`config.mk`:
```
export PLATFORM = ihp-sg13g2
export DESIGN_NAME = uart_rx_frame
export DESIGN_NICKNAME = d
export VERILOG_FILES = /design/src/rtl/uart_rx_frame.sv
export SDC_FILE = /design/constraint.sdc
export NUM_CORES = 1
export LEC_CHECK = 0
export ABC_AREA = 1
export BUFFER_PORTS_ARGS = -buffer_cell sg13g2_buf_4
export CAP_MARGIN = 0
export CORE_ASPECT_RATIO = 0.9
export CORE_MARGIN = 20
export CORE_UTILIZATION = 30
export DETAILED_ROUTE_END_ITERATION = 8
export REMOVE_ABC_BUFFERS = 1
export SYNTH_ARGS = -nofsm -noshare
export SYNTH_HDL_FRONTEND = slang
export SYNTH_SLANG_ARGS = --single-unit
```
`constraint.sdc`:
```
create_clock -name clk_i -period 2 [get_ports clk_i]
set_input_delay 0.4 -clock clk_i [delete_from_list [all_inputs] [get_ports clk_i]]
set_output_delay 0.4 -clock clk_i [all_outputs]
set_load 0.02 [all_outputs]
```
`src/rtl/uart_rx_frame.sv`:
```
// 8N1 UART receiver with a mid-bit sampling FSM feeding a small receive FIFO.
// Bad stop bits and FIFO overruns are reported as single-cycle pulses.
module uart_rx_frame #(
    parameter int CLKS_PER_BIT = 868,
    parameter int FIFO_DEPTH   = 4
) (
    input  logic       clk_i,
    input  logic       async_rst_i,
    input  logic       rx_i,
    output logic [7:0] data_o,
    output logic       valid_o,
    input  logic       ready_i,
    output logic       frame_err_o,
    output logic       overrun_o,
    output logic       busy_o
);
    localparam int          AW        = $clog2(FIFO_DEPTH);
    localparam logic [15:0] BIT_LAST  = 16'(CLKS_PER_BIT - 1);
    localparam logic [15:0] HALF_LAST = 16'(CLKS_PER_BIT / 2 - 1);

    typedef enum logic [2:0] {IDLE, START, DATA, STOP, WAIT_HIGH} state_t;

    state_t          state_q, state_d;
    logic [1:0]      sync_q;
    logic            rx_s;
    logic [15:0]     cnt_q;
    logic [2:0]      bit_idx_q;
    logic [7:0]      shift_q;
    logic            bit_tick, cnt_clr, shift_en, push, ferr_set;

    logic [FIFO_DEPTH-1:0][7:0] mem_q;
    logic [AW-1:0]   wr_ptr_q, rd_ptr_q;
    logic [AW:0]     count_q;
    logic            full, pop, push_ok, overrun_d;

    always_ff @(posedge clk_i or negedge async_rst_i) begin
        if (!async_rst_i) sync_q <= 2'b11;
        else              sync_q <= {sync_q[0], rx_i};
    end
    assign rx_s     = sync_q[1];
    assign bit_tick = (cnt_q == BIT_LAST);

    always_ff @(posedge clk_i or negedge async_rst_i) begin
        if (!async_rst_i) state_q <= IDLE;
        else              state_q <= state_d;
    end

    always_comb begin
        state_d = state_q;
        case (state_q)
            IDLE:      if (!rx_s) state_d = START;
            START:     if (cnt_q == HALF_LAST) state_d = rx_s ? IDLE : DATA;
            DATA:      if (bit_tick && bit_idx_q == 3'd7) state_d = STOP;
            STOP:      if (bit_tick) state_d = rx_s ? IDLE : WAIT_HIGH;
            WAIT_HIGH: if (rx_s) state_d = IDLE;
            default:   state_d = IDLE;
        endcase
    end

    always_comb begin
        busy_o   = (state_q != IDLE);
        shift_en = (state_q == DATA) && bit_tick;
        push     = (state_q == STOP) && bit_tick && rx_s;
        ferr_set = (state_q == STOP) && bit_tick && !rx_s;
        cnt_clr  = (state_q == IDLE) || (state_q == WAIT_HIGH)
                || ((state_q == START) && (cnt_q == HALF_LAST))
                || (((state_q == DATA) || (state_q == STOP)) && bit_tick);
    end

    always_ff @(posedge clk_i or negedge async_rst_i) begin
        if (!async_rst_i) begin
            cnt_q     <= '0;
            bit_idx_q <= '0;
            shift_q   <= '0;
        end else begin
            cnt_q <= cnt_clr ? 16'd0 : cnt_q + 16'd1;
            if (state_q == IDLE) bit_idx_q <= '0;
            else if (shift_en)   bit_idx_q <= bit_idx_q + 3'd1;
            // LSB arrives first, so shifting right leaves bit 0 in place after 8 samples
            if (shift_en) shift_q <= {rx_s, shift_q[7:1]};
        end
    end

    assign full      = (count_q == (AW+1)'(FIFO_DEPTH));
    assign valid_o   = (count_q != '0);
    assign pop       = valid_o && ready_i;
    assign push_ok   = push && (!full || pop);
    assign overrun_d = push && full && !pop;
    assign data_o    = valid_o ? mem_q[rd_ptr_q] : 8'h00;

    always_ff @(posedge clk_i or negedge async_rst_i) begin
        if (!async_rst_i) begin
            mem_q       <= '0;
            wr_ptr_q    <= '0;
            rd_ptr_q    <= '0;
            count_q     <= '0;
            frame_err_o <= 1'b0;
            overrun_o   <= 1'b0;
        end else begin
            if (push_ok) begin
                mem_q[wr_ptr_q] <= shift_q;
                wr_ptr_q        <= wr_ptr_q + 1'b1;
            end
            if (pop) rd_ptr_q <= rd_ptr_q + 1'b1;
            case ({push_ok, pop})
                2'b10:   count_q <= count_q + 1'b1;
                2'b01:   count_q <= count_q - 1'b1;
                default: count_q <= count_q;
            endcase
            frame_err_o <= ferr_set;
            overrun_o   <= overrun_d;
        end
    end
endmodule
```
==> flow_summary.yaml, run 1 <==
status:
  run_status: "finished, violations left"
  violated_checks: "max-fanout violations"
clock_network:
  insertion_delay_of_the_later_clocked_pin_in_the_worst_skew_pair_ns: 0.29
  post_cts.resized_instances: 0
  clockBufferDepth: 2
  cts.repair_timing.setup_buffer_count: 0
  root_buffer: "sg13g2_buf_8"
  hold_buffers: 0
  tritoncts_clock_tree: "done"
  cts.sink_count: 73
  worst_setup_hold_path_clk_slew_ns: 0.03
  cts_max_level: 4
  tritoncts.num_buffers: 17
floorplan:
  io-pin-count: 16
  well_tap_count: 0
  initial_utilization: 0.314
  fp.dieH_um: 178
  core-area_um2: 20200
  horiz_die_dim_um: 193
  die_area_um2: 34400
  core.rowCount: 35
synthesis:
  synth_seq_area_share: 0.564
  syn_avg_cell_area_um2: 16.1
  synth.cells.most_frequent: "sg13g2_dfrbpq_1 (73), sg13g2_inv_1 (64), sg13g2_o21ai_1 (57)"
  library_cell_with_the_highest_instance_count_after_synthesis: "sg13g2_dfrbpq_1"
  most_used_flip_flop_cell_after_synthesis: "sg13g2_dfrbpq_1"
  leading_post_synthesis_cells_by_cell_area: "sg13g2_dfrbpq_1 (56%), sg13g2_o21ai_1 (8.2%), sg13g2_inv_1 (5.5%)"
  synthesis.yosys.warnings: 1
  area_share_of_the_largest_cell_type_after_synthesis: 0.564
  netlist-cell-type-count: 28
  synth.cell_area_um2: 6340
  post_synth_inst_count: 394
  yosys.area.top_type: "sg13g2_dfrbpq_1"
  postSynthRegisterBits: 73
power_and_ir_drop:
  cellInternalPower_mw: 3.67
  clock_power_share: 0.352
  pwr_density_cell_nw_per_um2: 646
  power_frac_comb: 0.194
  power.net_switching_mw: 1.14
  p_leak_nw: 842
  sequentialPowerShare: 0.454
  switching_share: 0.237
  ir_drop_mv: 18.8
  totalPowerFinal_mw: 4.82
setup_path:
  regToRegStartpoint: "cnt_q[0]"
  cp_slowest_stage_delay_ns: 0.25
  critical_path_peak_fanout: 7
  critical-path-top-delay-family: "simple AND/OR/NAND/NOR gates"
  worstSetupStartpointType: "register"
  worstPathRequired_ns: 2.16
  setup.worst_path.end_class: "register"
  crit_start: "cnt_q[0]"
  worst-path-buf-inv: 2
  crit_arrival_ns: 1.85
  cpMaxStageDelayCell: "sg13g2_nand4_1"
  timing.critical_path.cells: "nand2_2, nor4_2, nand4_1, nor2_2, inv_2, nor3_2, buf_1, nand2_1, o21ai_1"
  worstSetupPathType: "register to register"
timing:
  worst_clock_skew_ns: 0.00493
  finalCriticalPeriod_ns: 1.68
  worst_hold_slack_ns: 0.193
  drv_fanout: 1
  grt_setup_unrepaired: "false"
  fmaxAchievable_mhz: 594
  hold_viol: 0
  max_slew.worst_pin.slew_ns: 0.251
  drv_slew: 0
  timing.setup.tns_ns: 0
  final_min_period_over_clock_period: 0.842
  max_slew_margin: 0.900
  finalSetupViolations: 0
placed_design:
  numPortBuffers: 15
  numPlacedInstances: 432
  finalWeightedCongestion: 0.469
  detailedPlacementHpwl_mm: 7.59
cells_and_area:
  n_fill_cell: 1260
  final_standard_cell_count_with_taps_included_and_fillers_excluded: 456
  flow.area_growth_from_synthesis_pct: 17.6
  post-route-util: 0.369
  antenna_cells: 0
  drive_gt1_frac: 0.129
  num-nets-final: 455
global_routing:
  track_usage: 0.0425
  globalRouteOverflowTotal: 0
  first_global_vias: 2692
  grt_first_pass_wirelength_mm: 16.3
  grt_max_degree: 17
  antenna_violations_before_repair: 0
drt:
  routed_wirelength_mm: 10.1
  drt-vias-per-instance: 5.91
  firstDrtPassIters: 4
  dr.first_iter.drc_count: 86
  detail_route.drc_violations: 0
  detail-route-antenna-nets: 0
  route.vias.total: 2693
  wire_length_per_cell_um: 22.1
flow_run:
  cap_viol_max_count: 0
min_path:
  min_from: "sync_q[0]"
  min_path_type: "register to register"
## stage by stage
step                      cell area, um2  worst slack, ns
after CTS                           7460            0.274
final                               7460            0.315
after floorplan                     6210            0.518
after detailed placement            6670            0.315
after global placement              6670            0.390
after global routing                7460            0.175
## path summary, 6_finish.rpt
kind	to	slack, ns	cells after the start
setup / recovery	mem_q[8]	0.32	9
max in group asynchronous	cnt_q[11]	1.15	3
min in group asynchronous	sync_q[0]	0.32	1
setup reg to reg	mem_q[8]	0.32	9
hold / removal	sync_q[1]	0.19	0
hold reg to reg	sync_q[1]	0.19	0
## placed cells by master, fill, tap and decap left out, drive strengths merged, types with 2 or more instances in the layout
cell type / synthesis / layout
a21o: 3 / 3
buf: 10 / 65
inv: 68 / 75
o21ai: 57 / 57
dfrbpq: 73 / 73
nor4: 2 / 2
and2: 3 / 3
a21oi: 26 / 26
nand3: 9 / 9
nor2b: 2 / 2
nor3: 24 / 24
xnor2: 4 / 4
nand4: 2 / 2
nand2b: 2 / 2
xor2: 2 / 2
nor2: 40 / 40
mux2: 7 / 7
nand2: 57 / 57
## flip-flops by register name, summed over array words and instances, names as in the netlist
name / count
rd_ptr_q: 2
count_q: 3
shift_q: 8
state_q: 3
overrun_o: 1
bit_idx_q: 3
frame_err_o: 1
cnt_q: 16
wr_ptr_q: 2
sync_q: 2
mem_q: 32
## area by class of cell
class,instances,area (um2),area share
Sequential cell,73,3580,0.480
Timing Repair Buffer,48,457,0.0613
Clock inverter,7,38.1,0.00511
Inverter,68,377,0.0506
Clock buffer,17,749,0.101
Multi-Input combinational cell,243,2260,0.303
## cell families (layout without fill, tap and decap cells)
family,count (synthesis),after routing,share of synthesized area
buf+inv,78,140,0.0799
flops,73,73,0.564
compound gates,86,86,0.125
xor+xnor,6,6,0.0137
mux,7,7,0.0200
simple gates,144,144,0.197
## power groups by stage
| stage | combinational [mW] | sequential [mW] | clock (mW) |
|---|---|---|---|
| after global placement | 0.913 | 2.20 | 0 |
| final | 0.934 | 2.19 | 1.69 |
| after floorplan | 0.524 | 2.21 | 0 |
| after detailed placement | 0.942 | 2.20 | 0 |
| after global routing | 1.04 | 2.20 | 1.78 |
| after CTS | 0.950 | 2.19 | 1.72 |
## layer usage
| metal | wire (um) | track usage | part of all wire | vias up |
|---|---|---|---|---|
| Metal1 | - | - | - | 1447 |
| Metal2 | 5120 | 0.103 | 0.51 | 1197 |
| Metal3 | 4690 | 0.0703 | 0.47 | 49 |
| Metal4 | 247 | 0 | 0.025 | 0 |
| Metal5 | 0 | 0 | 0 | - |
Power figures use the tool's default switching activity.
==> run 2, diff against run 1 <==
--- a/config.mk
+++ b/config.mk
@@ -5,7 +5,7 @@
 export SDC_FILE = /design/constraint.sdc
 export NUM_CORES = 1
 export LEC_CHECK = 0
-export ABC_AREA = 1
+export ABC_AREA = 0
 export BUFFER_PORTS_ARGS = -buffer_cell sg13g2_buf_4
 export CAP_MARGIN = 0
 export CORE_ASPECT_RATIO = 0.9
==> constraint.sdc (replaced) <==
create_clock -name clk_i -period 1.7 [get_ports clk_i]
set_input_delay 0.34 -clock clk_i [delete_from_list [all_inputs] [get_ports clk_i]]
set_output_delay 0.34 -clock clk_i [all_outputs]
set_load 0.02 [all_outputs]
==> flow_summary.yaml, run 2 <==
clock_network:
  tritoncts.num_buffers: 17
  cts.repair_timing.setup_buffer_count: 0
  tritoncts_clock_tree: "done"
  worst_setup_hold_path_clk_slew_ns: 0.03
  cts.sink_count: 73
  hold_buffers: 0
  root_buffer: "sg13g2_buf_8"
  post_cts.resized_instances: 0
  cts_max_level: 4
  clockBufferDepth: 2
  insertion_delay_of_the_later_clocked_pin_in_the_worst_skew_pair_ns: 0.29
synthesis:
  most_used_flip_flop_cell_after_synthesis: "sg13g2_dfrbpq_1"
  synthesis.yosys.warnings: 1
  syn_avg_cell_area_um2: 21.1
  synth.cells.most_frequent: "sg13g2_dfrbpq_1 (73), sg13g2_mux2_1 (43), sg13g2_nor2_1 (25)"
  library_cell_with_the_highest_instance_count_after_synthesis: "sg13g2_dfrbpq_1"
  area_share_of_the_largest_cell_type_after_synthesis: 0.554
  post_synth_inst_count: 305
  netlist-cell-type-count: 33
  leading_post_synthesis_cells_by_cell_area: "sg13g2_dfrbpq_1 (55%), sg13g2_mux2_1 (12%), sg13g2_mux4_1 (4.7%)"
  yosys.area.top_type: "sg13g2_dfrbpq_1"
  synth.cell_area_um2: 6450
  synth_seq_area_share: 0.554
  postSynthRegisterBits: 73
cells_and_area:
  post-route-util: 0.360
  fin_area_um2: 7550
  final_standard_cell_count_with_taps_included_and_fillers_excluded: 359
  largest_registers: "mem_q: 32 flops, cnt_q: 16 flops, shift_q: 8 flops"
  antenna_cells: 0
  drive_gt1_frac: 0.125
  mostFrequentLayoutCells: "sg13g2_dfrbpq_1 (73), sg13g2_mux2_1 (43), sg13g2_nor2_1 (25)"
  layout_commonest_cell: "sg13g2_dfrbpq_1"
  num-nets-final: 358
  regMostFlops: "mem_q"
  flow.area_growth_from_synthesis_pct: 17.0
  largest_register_ff_count: 32
status:
  run_status: "finished, violations left"
  violated_checks: "max-fanout violations"
power_and_ir_drop:
  p_leak_nw: 888
  ir_drop_mv: 4.48
  pwr_density_cell_nw_per_um2: 667
timing:
  max_slew.worst_pin.slew_ns: 0.345
  drv_slew: 0
  drv_fanout: 1
  final_min_period_over_clock_period: 0.914
  finalCriticalPeriod_ns: 1.55
  max_slew_margin: 0.862
  worst_clock_skew_ns: 0.00594
  fmaxAchievable_mhz: 644
  worst_hold_slack_ns: 0.169
  timing.setup.tns_ns: 0
  finalSetupViolations: 0
  grt_setup_unrepaired: "false"
  hold_viol: 0
floorplan:
  initial_utilization: 0.308
  horiz_die_dim_um: 195
  core-area_um2: 21000
  io-pin-count: 16
  die_area_um2: 34800
  fp.dieH_um: 179
  core.rowCount: 36
  well_tap_count: 0
drt:
  firstDrtPassIters: 4
  route.vias.total: 2379
  detail-route-antenna-nets: 0
  routed_wirelength_mm: 9.91
  drt-vias-per-instance: 6.63
  wire_length_per_cell_um: 27.6
  dr.first_iter.drc_count: 70
  detail_route.drc_violations: 0
setup_path:
  critical_path_peak_fanout: 8
  worstSetupPathType: "register to register"
  crit_arrival_ns: 1.72
  setup.reg_to_reg.worst_slack_ns: 0.15
  worstSetupStartpointType: "register"
  setup.worst_path.end_class: "register"
  worstPathRequired_ns: 1.87
global_routing:
  grt_max_degree: 17
  grt_first_pass_wirelength_mm: 15.9
  globalRouteOverflowTotal: 0
  first_global_vias: 2463
  antenna_violations_before_repair: 0
  track_usage: 0.0398
placed_design:
  numPortBuffers: 15
  finalWeightedCongestion: 0.470
  placed_area_um2: 6760
  detailedPlacementHpwl_mm: 7.12
  numPlacedInstances: 335
min_path:
  min_path_type: "input port to register"
flow_run:
  cap_viol_max_count: 0
## run 2: changes by cell type after synthesis, moves of 8 or more
cell / change
sg13g2_nor2_1: -8
sg13g2_nor3_1: -15
sg13g2_nand4_1: +9
sg13g2_nand2_1: -35
sg13g2_nand2_2: -8
sg13g2_o21ai_1: -49
sg13g2_xor2_1: +9
sg13g2_inv_1: -52
sg13g2_nand3_1: +11
sg13g2_mux4_1: +8
sg13g2_mux2_1: +36
sg13g2_a21oi_1: -24
## run 2: cell families after synthesis
| family | after synthesis | synth area share |
|---|---|---|
| xor gates and xnor gates | 19 | 0.0428 |
| muxes | 51 | 0.168 |
| DFF | 73 | 0.554 |
| AOI/OAI and AO/OA | 14 | 0.0225 |
| and+or+nand+nor | 122 | 0.182 |
| buffers and inverters | 26 | 0.0304 |
## run 2: stage by stage
stage,worst slack [ns],total power [mW]
finish,0.147,5.03
global route,0.0117,5.16
CTS,0.103,5.07
detailed placement,0.141,3.05
global placement,0.168,3.04
floorplan,0.0923,2.91
## run 2: worst paths after layout
check | startpoint | end | cells after the start
min | rx_i | sync_q[0] | 2
max | cnt_q[12] | mem_q[27] | 5
min in group asynchronous | async_rst_i | mem_q[9] | 1
max reg2reg | cnt_q[12] | mem_q[27] | 5
min reg2reg | sync_q[0] | sync_q[1] | 0
max in group asynchronous | async_rst_i | cnt_q[2] | 3
## run 2: metal layers
layer   GRT usage  up-vias  wire, um
Metal4          0        0       193
Metal2     0.0965     1080      5060
Metal3     0.0664       39      4650
Metal5          0        -         0
Metal1          -     1260         -
## run 2: final cells by class
cell class	count	area [um2]
Timing Repair Buffer	44	439
Clock inverter	7	38.1
Sequential cell	73	3580
Clock buffer	17	749
Multi-Input combinational cell	206	2680
Inverter	12	65.3
Fill cell	1291	13400
## run 2: worst max-delay path, cell delays in order (launching register included)
cell             delay (ns)
sg13g2_dfrbpq_1        0.21
sg13g2_nor4_2          0.24
sg13g2_and4_1          0.27
sg13g2_nand4_1         0.24
sg13g2_or2_1           0.30
sg13g2_mux2_1          0.18
## run 2: power breakdown
part | internal (mW) | switching (mW)
registers | 2.44 | 0.0954
logic | 0.300 | 0.196
clock network | 1.42 | 0.583
